==> src/rtl/mire_pkg.sv <==
// mire_pkg: shared types and bar colours for the test-pattern framebuffer writer
package mire_pkg;
  typedef enum logic [1:0] {IDLE, WRITE, PAUSE} state_t;
  typedef enum logic [1:0] {GRID, BARS, GRADIENT, SOLID} pattern_t;
  localparam logic [7:0][23:0] BAR_RGB = {
    24'h000000, 24'h0000FF, 24'hFF0000, 24'hFF00FF,
    24'h00FF00, 24'h00FFFF, 24'hFFFF00, 24'hFFFFFF
  };
endpackage

==> src/rtl/wshb_if.sv <==
// wshb_if: Wishbone bus shared by the framebuffer reader and writer
interface wshb_if (input logic clk, input logic rst);
  logic [31:0] adr;
  logic [31:0] dat_ms;
  logic        we;
  logic [3:0]  sel;
  logic        stb;
  logic        cyc;
  logic [2:0]  cti;
  logic [1:0]  bte;
  logic        ack;
  modport master (input clk, rst, ack, output adr, dat_ms, we, sel, stb, cyc, cti, bte);
  modport slave (input clk, rst, adr, dat_ms, we, sel, stb, cyc, cti, bte, output ack);
endinterface

==> src/rtl/mire_pixel_gen.sv <==
// mire_pixel_gen: combinational RGB of one test-pattern pixel
module mire_pixel_gen import mire_pkg::*; #(
  parameter int XW = 10,
  parameter int YW = 9,
  parameter int GRID_STEP = 16
) (
  input  logic [XW-1:0] x,
  input  logic [YW-1:0] y,
  input  logic [2:0]    bar,
  input  pattern_t      pattern,
  output logic [23:0]   rgb
);
  logic on_grid;
  logic [7:0] lum;
  always_comb begin
    on_grid = (32'(x) & 32'(GRID_STEP - 1)) == 32'd0 || (32'(y) & 32'(GRID_STEP - 1)) == 32'd0;
    lum = 8'(x);
    rgb = pattern == GRID ? (on_grid ? 24'hFFFFFF : 24'h000000)
        : pattern == BARS ? BAR_RGB[bar]
        : pattern == GRADIENT ? {3{lum}}
        : 24'hFF0000;
  end
endmodule

==> src/rtl/mire_writer.sv <==
// mire_writer: Wishbone master writing one test-pattern frame into the framebuffer,
// releasing cyc for one cycle after every BURST_LEN writes so the reader can be served.
module mire_writer import mire_pkg::*; #(
  parameter int HDISP = 800,
  parameter int VDISP = 480,
  parameter int BURST_LEN = 64,
  parameter int GRID_STEP = 16
) (
  wshb_if.master     wshb_ifm,
  input  logic       start,
  input  logic [1:0] pattern,
  output logic       busy,
  output logic       frame_done
);
  localparam int XW = HDISP > 1 ? $clog2(HDISP) : 1;
  localparam int YW = VDISP > 1 ? $clog2(VDISP) : 1;
  localparam int BW = $clog2(BURST_LEN + 1);
  localparam int BAR_W = HDISP / 8 > 0 ? HDISP / 8 : 1;
  state_t state_q, state_d;
  pattern_t pat_q, pat_d;
  logic [XW-1:0] x_q, x_d, bar_cnt_q, bar_cnt_d;
  logic [YW-1:0] y_q, y_d;
  logic [2:0] bar_q, bar_d;
  logic [BW-1:0] burst_q, burst_d;
  logic [31:0] adr_q, adr_d, dat_q, dat_d;
  logic frame_done_q, frame_done_d;
  logic go, ack_ok, x_last, last, bar_last, burst_last;
  logic [23:0] rgb;
  always_comb begin
    go = state_q == IDLE && start;
    ack_ok = state_q == WRITE && wshb_ifm.ack;
    x_last = x_q == XW'(HDISP - 1);
    last = x_last && y_q == YW'(VDISP - 1);
    bar_last = bar_cnt_q == XW'(BAR_W - 1);
    burst_last = burst_q == BW'(BURST_LEN - 1);
    x_d = go || (ack_ok && x_last) ? '0 : ack_ok ? x_q + XW'(1) : x_q;
    y_d = go ? '0 : ack_ok && x_last ? y_q + YW'(1) : y_q;
    bar_cnt_d = go || (ack_ok && (x_last || bar_last)) ? '0 : ack_ok ? bar_cnt_q + XW'(1) : bar_cnt_q;
    // the last bar absorbs any remainder pixels, so the bar index saturates at 7
    bar_d = go || (ack_ok && x_last) ? '0 : ack_ok && bar_last && bar_q != 3'd7 ? bar_q + 3'd1 : bar_q;
    burst_d = go || (ack_ok && burst_last) ? '0 : ack_ok ? burst_q + BW'(1) : burst_q;
    adr_d = go ? '0 : ack_ok ? adr_q + 32'd4 : adr_q;
    pat_d = go ? pattern_t'(pattern) : pat_q;
    frame_done_d = ack_ok && last;
    state_d = go || state_q == PAUSE ? WRITE
            : ack_ok && last ? IDLE
            : ack_ok && burst_last ? PAUSE
            : state_q;
  end
  mire_pixel_gen #(.XW(XW), .YW(YW), .GRID_STEP(GRID_STEP)) u_pix (
    .x(x_d), .y(y_d), .bar(bar_d), .pattern(pat_d), .rgb(rgb)
  );
  // data is computed for the next pixel so it is registered alongside its address
  always_comb dat_d = go || ack_ok ? {8'h00, rgb} : dat_q;
  always_ff @(posedge wshb_ifm.clk) begin
    if (wshb_ifm.rst) begin
      state_q <= IDLE;
      pat_q <= GRID;
      x_q <= '0;
      y_q <= '0;
      bar_cnt_q <= '0;
      bar_q <= '0;
      burst_q <= '0;
      adr_q <= '0;
      dat_q <= '0;
      frame_done_q <= 1'b0;
    end else begin
      state_q <= state_d;
      pat_q <= pat_d;
      x_q <= x_d;
      y_q <= y_d;
      bar_cnt_q <= bar_cnt_d;
      bar_q <= bar_d;
      burst_q <= burst_d;
      adr_q <= adr_d;
      dat_q <= dat_d;
      frame_done_q <= frame_done_d;
    end
  end
  assign wshb_ifm.adr = adr_q;
  assign wshb_ifm.dat_ms = dat_q;
  assign wshb_ifm.we = 1'b1;
  assign wshb_ifm.sel = 4'b1111;
  assign wshb_ifm.cti = 3'b000;
  assign wshb_ifm.bte = 2'b00;
  assign wshb_ifm.cyc = state_q == WRITE;
  assign wshb_ifm.stb = state_q == WRITE;
  assign busy = state_q != IDLE;
  assign frame_done = frame_done_q;
endmodule

==> src/flat_wrapper.sv <==
// flat-port wrapper written by rule: the top's interface ports become plain ports
module mire_writer_flat import mire_pkg::*;
#(
  parameter int HDISP = 800,
  parameter int VDISP = 480,
  parameter int BURST_LEN = 64,
  parameter int GRID_STEP = 16
)
  (start, pattern, busy, frame_done, clk, rst, wshb_ifm_ack, wshb_ifm_adr, wshb_ifm_dat_ms, wshb_ifm_we, wshb_ifm_sel, wshb_ifm_stb, wshb_ifm_cyc, wshb_ifm_cti, wshb_ifm_bte);
  wshb_if wshb_ifm_i (.clk(clk), .rst(rst));
  input  logic start;
  input  logic [1:0] pattern;
  output logic busy;
  output logic frame_done;
  input wire logic clk;
  input wire logic rst;
  input wire logic [$bits(wshb_ifm_i.ack)-1:0] wshb_ifm_ack;
  output wire logic [$bits(wshb_ifm_i.adr)-1:0] wshb_ifm_adr;
  output wire logic [$bits(wshb_ifm_i.dat_ms)-1:0] wshb_ifm_dat_ms;
  output wire logic [$bits(wshb_ifm_i.we)-1:0] wshb_ifm_we;
  output wire logic [$bits(wshb_ifm_i.sel)-1:0] wshb_ifm_sel;
  output wire logic [$bits(wshb_ifm_i.stb)-1:0] wshb_ifm_stb;
  output wire logic [$bits(wshb_ifm_i.cyc)-1:0] wshb_ifm_cyc;
  output wire logic [$bits(wshb_ifm_i.cti)-1:0] wshb_ifm_cti;
  output wire logic [$bits(wshb_ifm_i.bte)-1:0] wshb_ifm_bte;
  assign wshb_ifm_i.ack = wshb_ifm_ack;
  assign wshb_ifm_adr = wshb_ifm_i.adr;
  assign wshb_ifm_dat_ms = wshb_ifm_i.dat_ms;
  assign wshb_ifm_we = wshb_ifm_i.we;
  assign wshb_ifm_sel = wshb_ifm_i.sel;
  assign wshb_ifm_stb = wshb_ifm_i.stb;
  assign wshb_ifm_cyc = wshb_ifm_i.cyc;
  assign wshb_ifm_cti = wshb_ifm_i.cti;
  assign wshb_ifm_bte = wshb_ifm_i.bte;
  mire_writer #(.HDISP(HDISP), .VDISP(VDISP), .BURST_LEN(BURST_LEN), .GRID_STEP(GRID_STEP)) u_core (.wshb_ifm(wshb_ifm_i), .start(start), .pattern(pattern), .busy(busy), .frame_done(frame_done));
endmodule
==> config.mk <==
export PLATFORM = ihp-sg13g2
export DESIGN_NAME = mire_writer_flat
export DESIGN_NICKNAME = d
export VERILOG_FILES = /design/src/rtl/mire_pkg.sv /design/src/rtl/wshb_if.sv /design/src/rtl/mire_pixel_gen.sv /design/src/rtl/mire_writer.sv /design/src/flat_wrapper.sv
export SDC_FILE = /design/constraint.sdc
export NUM_CORES = 1
export LEC_CHECK = 0
export BUFFER_PORTS_ARGS = -buffer_cell sg13g2_buf_2
export CORE_UTILIZATION = 29
export CTS_CLUSTER_DIAMETER = 60
export DETAILED_ROUTE_END_ITERATION = 10
export PLACE_DENSITY_LB_ADDON = 0.05
export SYNTH_ARGS = -nofsm -noshare
export SYNTH_HDL_FRONTEND = slang
export SYNTH_SLANG_ARGS = --single-unit
==> constraint.sdc <==
create_clock -name clk -period 1.8 [get_ports clk]
set_input_delay 0.36 -clock clk [delete_from_list [all_inputs] [get_ports clk]]
set_output_delay 0.36 -clock clk [all_outputs]
set_load 0.005 [all_outputs]
==> qor.yml, run 1 <==
h-tree-depth: 4
avgSynthCellArea_sq_um: 16.7
power_frac_comb_pct: 5.4
final_common_cell: "tiehi"
hpwl_microns: 14200
synthCells: 556
path_max_fanout: 6
pre_cts_ws_ps: 3.77
power_density_nw_per_um2: 470
syn_area_sq_um: 9260
crit_type: "reg2reg"
antenna_found_initial: 0
place_area_sq_um: 10600
skew_ps: 10.3
cts_resized: 0
gp_congestion: 0.495
setup_tns_ps: 0
clk_latency_ps: 310
final_area_sq_um: 11500
cts_root_buf: "buf_8"
ioPinCount: 84
die_w_microns: 214
cts_tree: "done"
ant_nets: 0
routed_wl_microns: 17900
cpMaxStageDelayCell: "nand3b_1"
vias: 4062
setup.worst_path.end_class: "flop"
worst_slack_ps: 155
grt_use_total_pct: 5.43
die_area_sq_um: 45700
critPathBufInv: 2
ys_seq_area_share_pct: 51.8
slew_violations: 0
cts_hold_buf: 0
outcome: "complete, but fails checks"
cp-start-kind: "flop"
layoutNonFillerInstCount: 760
cts_sinks: 98
drv_fanout: 1
first_global_vias: 4348
portBuffers: 63
worstPathCellList: "nand3b_1, buf_4, buf_4, or4_1, nor4_1, nand2_1, xor2_1, nor2_1"
ys_types: 35
maxCapViolCount: 0
layout_common_cells: "tiehi, dfrbpq_1, nor2_1"
hold_viol: 0
post-route-drc-count: 0
ys_seq_elements: 98
drt-vias-per-instance: 5.34
max_stage_delay_ps: 270
power_switching_uw: 897
rsz0062_at_grt: "false"
required_ps: 1980
ir_drop_mv: 11.1
fill_cells: 2041
cpLargestDelayFamily: "simple AND/OR/NAND/NOR gates"
area_growth_pct: 23.6
clk_path_buf_depth: 2
clk_pin_slew_ps: 30
drtPass1Iterations: 4
report.final.setup_viol: 0
taps: 0
wl_per_cell_microns: 23.5
die_h_microns: 214
drive_gt1_share_pct: 13.2
layout_min_cycle_time_ps: 1640
worstRegToRegCells: 8
nets: 754
hold_class: "in2reg"
pwr-share-clk_pct: 38.0
worstPathArrival_ps: 1820
p_int_mw: 4.49
yosys_most_used_dff: "dfrbpq_1"
final.period_utilization_pct: 91.4
antenna_cells: 0
pwr-share-seq_pct: 56.7
cp.depth: 8
ys_warn_count: 1
fmax_mhz: 608
coreArea_sq_um: 31000
failed_checks: "fanout limit"
globalRoute.totalOverflow: 0
grt_pass1_wl_microns: 28000
fin_total_pwr_mw: 5.38
crit_top_cell: "buf_4"
grt_max_degree: 17
dr.first_iter.drc_count: 139
start_util_pct: 29.9
hold_depth: 2
numCtsBuffers: 17
cts_setup_buffers: 0
worst_pin_slew_ps: 293
maxSlewHeadroom_pct: 88.3
switching_share_pct: 16.7
rows: 46
place_inst: 729
p_leak_nw: 1250
[stage by stage]
| step | utilization, % | hold WS [ps] |
|---|---|---|
| floorplan | - | 246 |
| global placement | 34.3 | 260 |
| detailed placement | 34.3 | 267 |
| CTS | 37.0 | 208 |
| global route | 37.0 | 194 |
| finish | 37.0 | 232 |
[cell type report]
type                       count  area (sq um)  share of cell area (%)
tie                          118           856                    7.48
timing repair buffer         113           976                    8.52
clock inverter                14          76.2                   0.665
multi-input combinational    354          3740                    32.7
sequential                    98          4800                    41.9
clock buffer                  17           749                    6.54
inverter                      46           252                    2.20
[Yosys cell counts (all sizes together), types with 12 or more instances]
cell type  instances  area share (%)
a21oi             17             1.7
a221oi            29             4.5
and2              12             1.2
buf               56             4.9
dfrbpq            98              52
inv               46             2.7
nand2             38             3.0
nand3             24             2.4
nand4             19             2.2
nor2              77             6.2
o21ai             17             1.7
xnor2             29             4.5
xor2              35             5.5
[kinds of logic (layout without fill, tap and decap cells)]
| logic type | after synthesis | count (layout) | synth area share [%] |
|---|---|---|---|
| other | 2 | 118 | 0.157 |
| flip-flops | 98 | 98 | 51.8 |
| AND/OR/NAND/NOR | 222 | 222 | 21.8 |
| XOR/XNOR | 64 | 64 | 10.0 |
| buffers and inverters | 102 | 190 | 7.62 |
| AO/OA/AOI/OAI | 68 | 68 | 8.52 |
[state kept, by name, indices dropped and copies added, names as in the netlist]
register and count:
u_core.burst_q 7, u_core.bar_cnt_q 10, u_core.bar_q 3, u_core.pat_q 2, u_core.wshb_ifm.dat_ms 24, u_core.y_q 9, u_core.frame_done 1, u_core.state_q 2
u_core.wshb_ifm.adr 30, u_core.x_q 10
[layer usage]
metal	track usage, %	vias to the layer above	wire [microns]
Metal1	-	2210	-
Metal4	0.135	0	265
Metal5	0	-	0
Metal3	8.95	35	8120
Metal2	13.0	1817	9500
[power groups by stage]
stage               Clock (mW)  Sequential (mW)  Combinational [mW]
floorplan                    0             3.08               0.177
global placement             0             3.08               0.289
detailed placement           0             3.08               0.289
CTS                       2.11             3.05               0.290
global route              2.20             3.05               0.331
finish                    2.04             3.05               0.289
[worst paths after layout]
check                     from                         end  slack, ps
max          u_core.state_q[0]     u_core.wshb_ifm.adr[26]        160
min                        rst  u_core.wshb_ifm.dat_ms[17]        230
max reg2reg  u_core.state_q[0]     u_core.wshb_ifm.adr[26]        160
min reg2reg  u_core.burst_q[6]           u_core.burst_q[6]        270
Note: power is estimated with default switching activity, not from simulation.
==> inputs of run 2 (changes only) <==
--- a/config.mk
+++ b/config.mk
@@ -9,6 +9,8 @@
 export CORE_UTILIZATION = 29
 export CTS_CLUSTER_DIAMETER = 60
 export DETAILED_ROUTE_END_ITERATION = 10
+export GPL_ROUTABILITY_DRIVEN = 0
+export GPL_TIMING_DRIVEN = 0
 export PLACE_DENSITY_LB_ADDON = 0.05
 export SYNTH_ARGS = -nofsm -noshare
 export SYNTH_HDL_FRONTEND = slang
==> qor.yml, run 2 (synthesized netlist as in run 1, its figures left out) <==
die_w_microns: 214
rows: 46
cpMaxStageDelayCell: "dfrbpq_1"
antenna_found_initial: 0
ant_nets: 0
ioPinCount: 84
power_frac_comb_pct: 5.8
p_int_mw: 4.50
grt_max_degree: 17
hpwl_microns: 15100
critPathBufInv: 5
wl_per_cell_microns: 24.0
switching_share_pct: 16.7
h-tree-depth: 4
drt-vias-per-instance: 5.19
cts_hold_buf: 0
area_growth_pct: 26.2
layout_common_cells: "tiehi, dfrbpq_1, nor2_1"
layoutNonFillerInstCount: 790
rr_endpoint: "u_core.wshb_ifm.dat_ms[15]"
clk_latency_ps: 310
hold_class: "reg2reg"
place_inst: 753
drtPass1Iterations: 4
die_h_microns: 214
die_area_sq_um: 45700
clk_path_buf_depth: 2
ir_drop_mv: 9.79
setup.worst_path.end_class: "flop"
cts_root_buf: "buf_8"
slew_violations: 0
maxCapViolCount: 0
portBuffers: 62
maxSlewHeadroom_pct: 87.0
worstRegToRegCells: 11
globalRoute.totalOverflow: 0
fin_total_pwr_mw: 5.40
layout_min_cycle_time_ps: 1630
grt_use_total_pct: 5.78
outcome: "complete, but fails checks"
rsz0062_at_grt: "false"
cpLargestDelayFamily: "buffers and inverters"
clk_pin_slew_ps: 30
hold_viol: 0
grt_pass1_wl_microns: 29700
r2r_slack_ps: 170
fmax_mhz: 612
start_util_pct: 29.9
report.final.setup_viol: 0
reg2reg_from: "u_core.state_q[0]"
nets: 784
largest_reg_flops: 30
pwr-share-clk_pct: 37.7
power_switching_uw: 900
vias: 4104
antenna_cells: 0
cts_sinks: 98
worstPathArrival_ps: 1810
hold_depth: 2
post-route-drc-count: 0
required_ps: 1970
crit_type: "reg2reg"
postLayoutCoreUtil_pct: 37.7
final.period_utilization_pct: 90.8
skew_ps: 16.8
first_global_vias: 4430
failed_checks: "fanout limit"
routed_wl_microns: 18900
taps: 0
min-delay-start: "u_core.burst_q[6]"
drv_fanout: 1
pwr-share-seq_pct: 56.5
setup_tns_ps: 0
cp-start-kind: "flop"
worstPathCellList: "buf_8, nand3b_1, buf_4, nor3_2, buf_2, buf_1, a221oi_1, o21ai_1, nand3_1, buf_2, a221oi_1"
coreArea_sq_um: 31000
numCtsBuffers: 17
min_to: "u_core.burst_q[6]"
power_density_nw_per_um2: 462
drive_gt1_share_pct: 13.0
dr.first_iter.drc_count: 169
cts_tree: "done"
p_leak_nw: 1240
final_common_cell: "tiehi"
path_max_fanout: 8
worst_pin_slew_ps: 326
max_stage_delay_ps: 190
==> run 2: cell count changes in the layout (fill, tap and decap cells not counted) <==
cell / delta
nor2_2: +2
nor2_1: -2
buf_8: +1
buf_1: +29
buf_2: +1
buf_4: -1
==> run 2: timing repair <==
action                     CTS  global route
resized for setup            1             4
setup buffers                1             5
pin swaps                    2             4
setup endpoints to repair   15            38
==> run 2: worst register-to-register path, stage delays in order (launching register included) <==
cell and delay, ps:
dfrbpq_1 190, buf_8 80, nand3b_1 90, buf_4 110
nor3_2 90, buf_2 130, buf_1 190, a221oi_1 120
o21ai_1 80, nand3_1 130, buf_2 160, a221oi_1 140
==> run 2: cell type report <==
class	count	area, sq um
fillers	2029	19300
flip-flops and latches	98	4800
multi-input cells	354	3750
tie cells	118	856
repair buffers	87	751
clock buffers	17	749
plain buffers	56	454
inverters	46	252
clock inverters	14	76.2
==> run 2: worst max-delay path by stage <==
| stage | startpoint | to | slack [ps] | cells past startpoint |
|---|---|---|---|---|
| 2_1_floorplan | wshb_ifm_ack | u_core.wshb_ifm.adr[31] | 300 | 8 |
| 3_3_place_gp | wshb_ifm_ack | u_core.wshb_ifm.dat_ms[11] | -70 | 10 |
| 3_5_place_dp | start | u_core.x_q[9] | -270 | 10 |
| 4_1_cts | u_core.state_q[0] | u_core.wshb_ifm.adr[31] | 20 | 10 |
| 5_1_grt | u_core.state_q[0] | u_core.wshb_ifm.adr[28] | 3 | 11 |
| 6_report | u_core.state_q[0] | u_core.wshb_ifm.dat_ms[15] | 170 | 11 |
==> run 2: power by group through the flow <==
stage          logic (mW)  registers (mW)  clock network [mW]
3_3_place_gp        0.296            3.08                   0
3_5_place_dp        0.312            3.08                   0
6_report            0.311            3.05                2.04
2_1_floorplan       0.177            3.08                   0
4_1_cts             0.313            3.05                2.10
5_1_grt             0.361            3.05                2.19
==> run 2: per-stage QoR <==
step | setup slack [ps] | hold slack, ps | area (sq um)
2_1_floorplan | 298 | 246 | 10100
4_1_cts | 21.4 | 271 | 11600
5_1_grt | 3.09 | 292 | 11700
6_report | 166 | 269 | 11700
3_5_place_dp | -273 | 262 | 10800
3_3_place_gp | -70.6 | 257 | 10700
==> run 2: routing by layer <==
layer | wire length, microns | GRT usage [%] | share of wire [%]
Metal3 | 8570 | 9.64 | 45
Metal2 | 10200 | 13.9 | 54
Metal4 | 173 | 0.0193 | 0.91
Metal5 | 0 | 0 | 0
==> inputs of run 3 (changes only) <==
--- a/config.mk
+++ b/config.mk
@@ -6,7 +6,8 @@
 export NUM_CORES = 1
 export LEC_CHECK = 0
 export BUFFER_PORTS_ARGS = -buffer_cell sg13g2_buf_2
-export CORE_UTILIZATION = 29
+export CORE_ASPECT_RATIO = 0.8
+export CORE_UTILIZATION = 31
 export CTS_CLUSTER_DIAMETER = 60
 export DETAILED_ROUTE_END_ITERATION = 10
 export GPL_ROUTABILITY_DRIVEN = 0
==> qor.yml, run 3 (synthesized netlist as in run 1, its figures left out) <==
area_growth_pct: 26.3
post-route-drc-count: 0
worstRegToRegCells: 8
die_h_microns: 190
seqCellArea_sq_um: 4800
cts_root_buf: "buf_8"
drive_gt1_share_pct: 13.4
numCtsBuffers: 17
switching_share_pct: 16.8
dr.first_iter.drc_count: 180
antenna_found_initial: 0
first_global_vias: 4422
multi_input_area_sq_um: 3760
required_ps: 1950
maxCapViolCount: 0
layout_min_cycle_time_ps: 1670
power_frac_comb_pct: 5.8
ant_nets: 0
rr_endpoint: "u_core.wshb_ifm.dat_ms[2]"
clk_latency_ps: 300
drv_fanout: 1
die_w_microns: 228
report.final.setup_viol: 0
h-tree-depth: 4
skew_ps: 11.8
hold_viol: 0
largest_reg_flops: 30
taps: 0
metal3WireLength_microns: 8800
routed_wl_microns: 18500
vias: 4077
start_util_pct: 31.7
wl_per_cell_microns: 23.5
grt_use_total_pct: 5.86
maxSlewHeadroom_pct: 87.8
grt_pass1_wl_microns: 29000
fmax_mhz: 598
power_density_nw_per_um2: 462
r2r_slack_ps: 130
antenna_cells: 0
clk_pin_slew_ps: 30
drtPass1Iterations: 4
p_int_mw: 4.50
cts_hold_buf: 0
min_to: "u_core.burst_q[6]"
metal2_length_microns: 9520
cts_sinks: 98
failed_checks: "fanout limit"
hold_depth: 2
path_max_fanout: 8
globalRoute.totalOverflow: 0
outcome: "complete, but fails checks"
crit_type: "reg2reg"
holdWs_ps: 271
pwr-share-seq_pct: 56.4
hold_class: "reg2reg"
metal4_wirelength_microns: 228
die_area_sq_um: 43300
setup.worst_path.end_class: "flop"
cp-start-kind: "flop"
fill_cells: 1858
setup_tns_ps: 0
worstPathArrival_ps: 1820
power_switching_uw: 908
rows: 40
final_area_sq_um: 11700
layout_common_cells: "tiehi, dfrbpq_1, nor2_1"
pre_cts_ws_ps: -205
final.period_utilization_pct: 92.9
clk_path_buf_depth: 2
drt-vias-per-instance: 5.17
worst_pin_slew_ps: 306
pwr-share-clk_pct: 37.8
hpwl_microns: 14700
worst_slack_ps: 129
grt_max_degree: 17
nets: 783
p_leak_nw: 1140
portBuffers: 62
ioPinCount: 84
coreArea_sq_um: 29200
reg2reg_from: "u_core.x_q[5]"
ir_drop_mv: 6.53
min-delay-start: "u_core.burst_q[6]"
final_common_cell: "tiehi"
slew_violations: 0
fin_total_pwr_mw: 5.40
place_area_sq_um: 10800
cts_tree: "done"
==> run 3: final cells by class <==
type	count	share of cell area (%)
Buffer	56	3.88
Multi-Input combinational cell	354	32.1
Clock buffer	17	6.41
Sequential cell	98	41.0
Timing Repair Buffer	86	6.44
Tie cell	118	7.32
Clock inverter	14	0.651
Inverter	46	2.16
==> run 3: through the flow <==
step / cells / util, %
6_report: 789 / 40.1
5_1_grt: 789 / 40.1
4_1_cts: 785 / 39.9
3_5_place_dp: 753 / 37.0
3_3_place_gp: 734 / 36.6
2_1_floorplan: 672 / -
==> run 3: worst max-delay path by stage <==
stage	cells after the start	end	slack (ps)	start
2_1_floorplan	8	u_core.wshb_ifm.adr[31]	300	wshb_ifm_ack
3_3_place_gp	10	u_core.wshb_ifm.dat_ms[15]	-60	wshb_ifm_ack
3_5_place_dp	10	u_core.wshb_ifm.adr[31]	-200	wshb_ifm_ack
4_1_cts	10	u_core.wshb_ifm.adr[31]	6	u_core.state_q[0]
5_1_grt	11	u_core.wshb_ifm.dat_ms[2]	-30	u_core.state_q[0]
6_report	8	u_core.wshb_ifm.dat_ms[2]	130	u_core.x_q[5]
==> run 3: layer usage <==
layer | part of all wire (%) | global-route usage, %
Metal5 | 0 | 0
Metal4 | 1.2 | 0
Metal3 | 47 | 10.4
Metal2 | 51 | 13.3
==> run 3: timing repair <==
| action | CTS | global route |
|---|---|---|
| endpoints found under the setup margin | 3 | 45 |
| pin swaps | 2 | 4 |
| gates resized for setup | 1 | 7 |
| setup buffers | 1 | 4 |
==> run 3: critical path: stages, from the launching register on <==
cell and delay [ps]:
dfrbpq_1 240, nand3b_1 230, nor4_2 240, nand4_1 210, nand3_1 100, buf_4 120
a22oi_1 80, buf_2 140, a221oi_1 170
==> run 3: power by group through the flow <==
stage	combinational, mW	sequential (mW)	clock, mW
floorplan	0.177	3.08	0
global placement	0.297	3.08	0
detailed placement	0.309	3.08	0
CTS	0.311	3.05	2.10
global route	0.357	3.05	2.18
finish	0.311	3.05	2.04
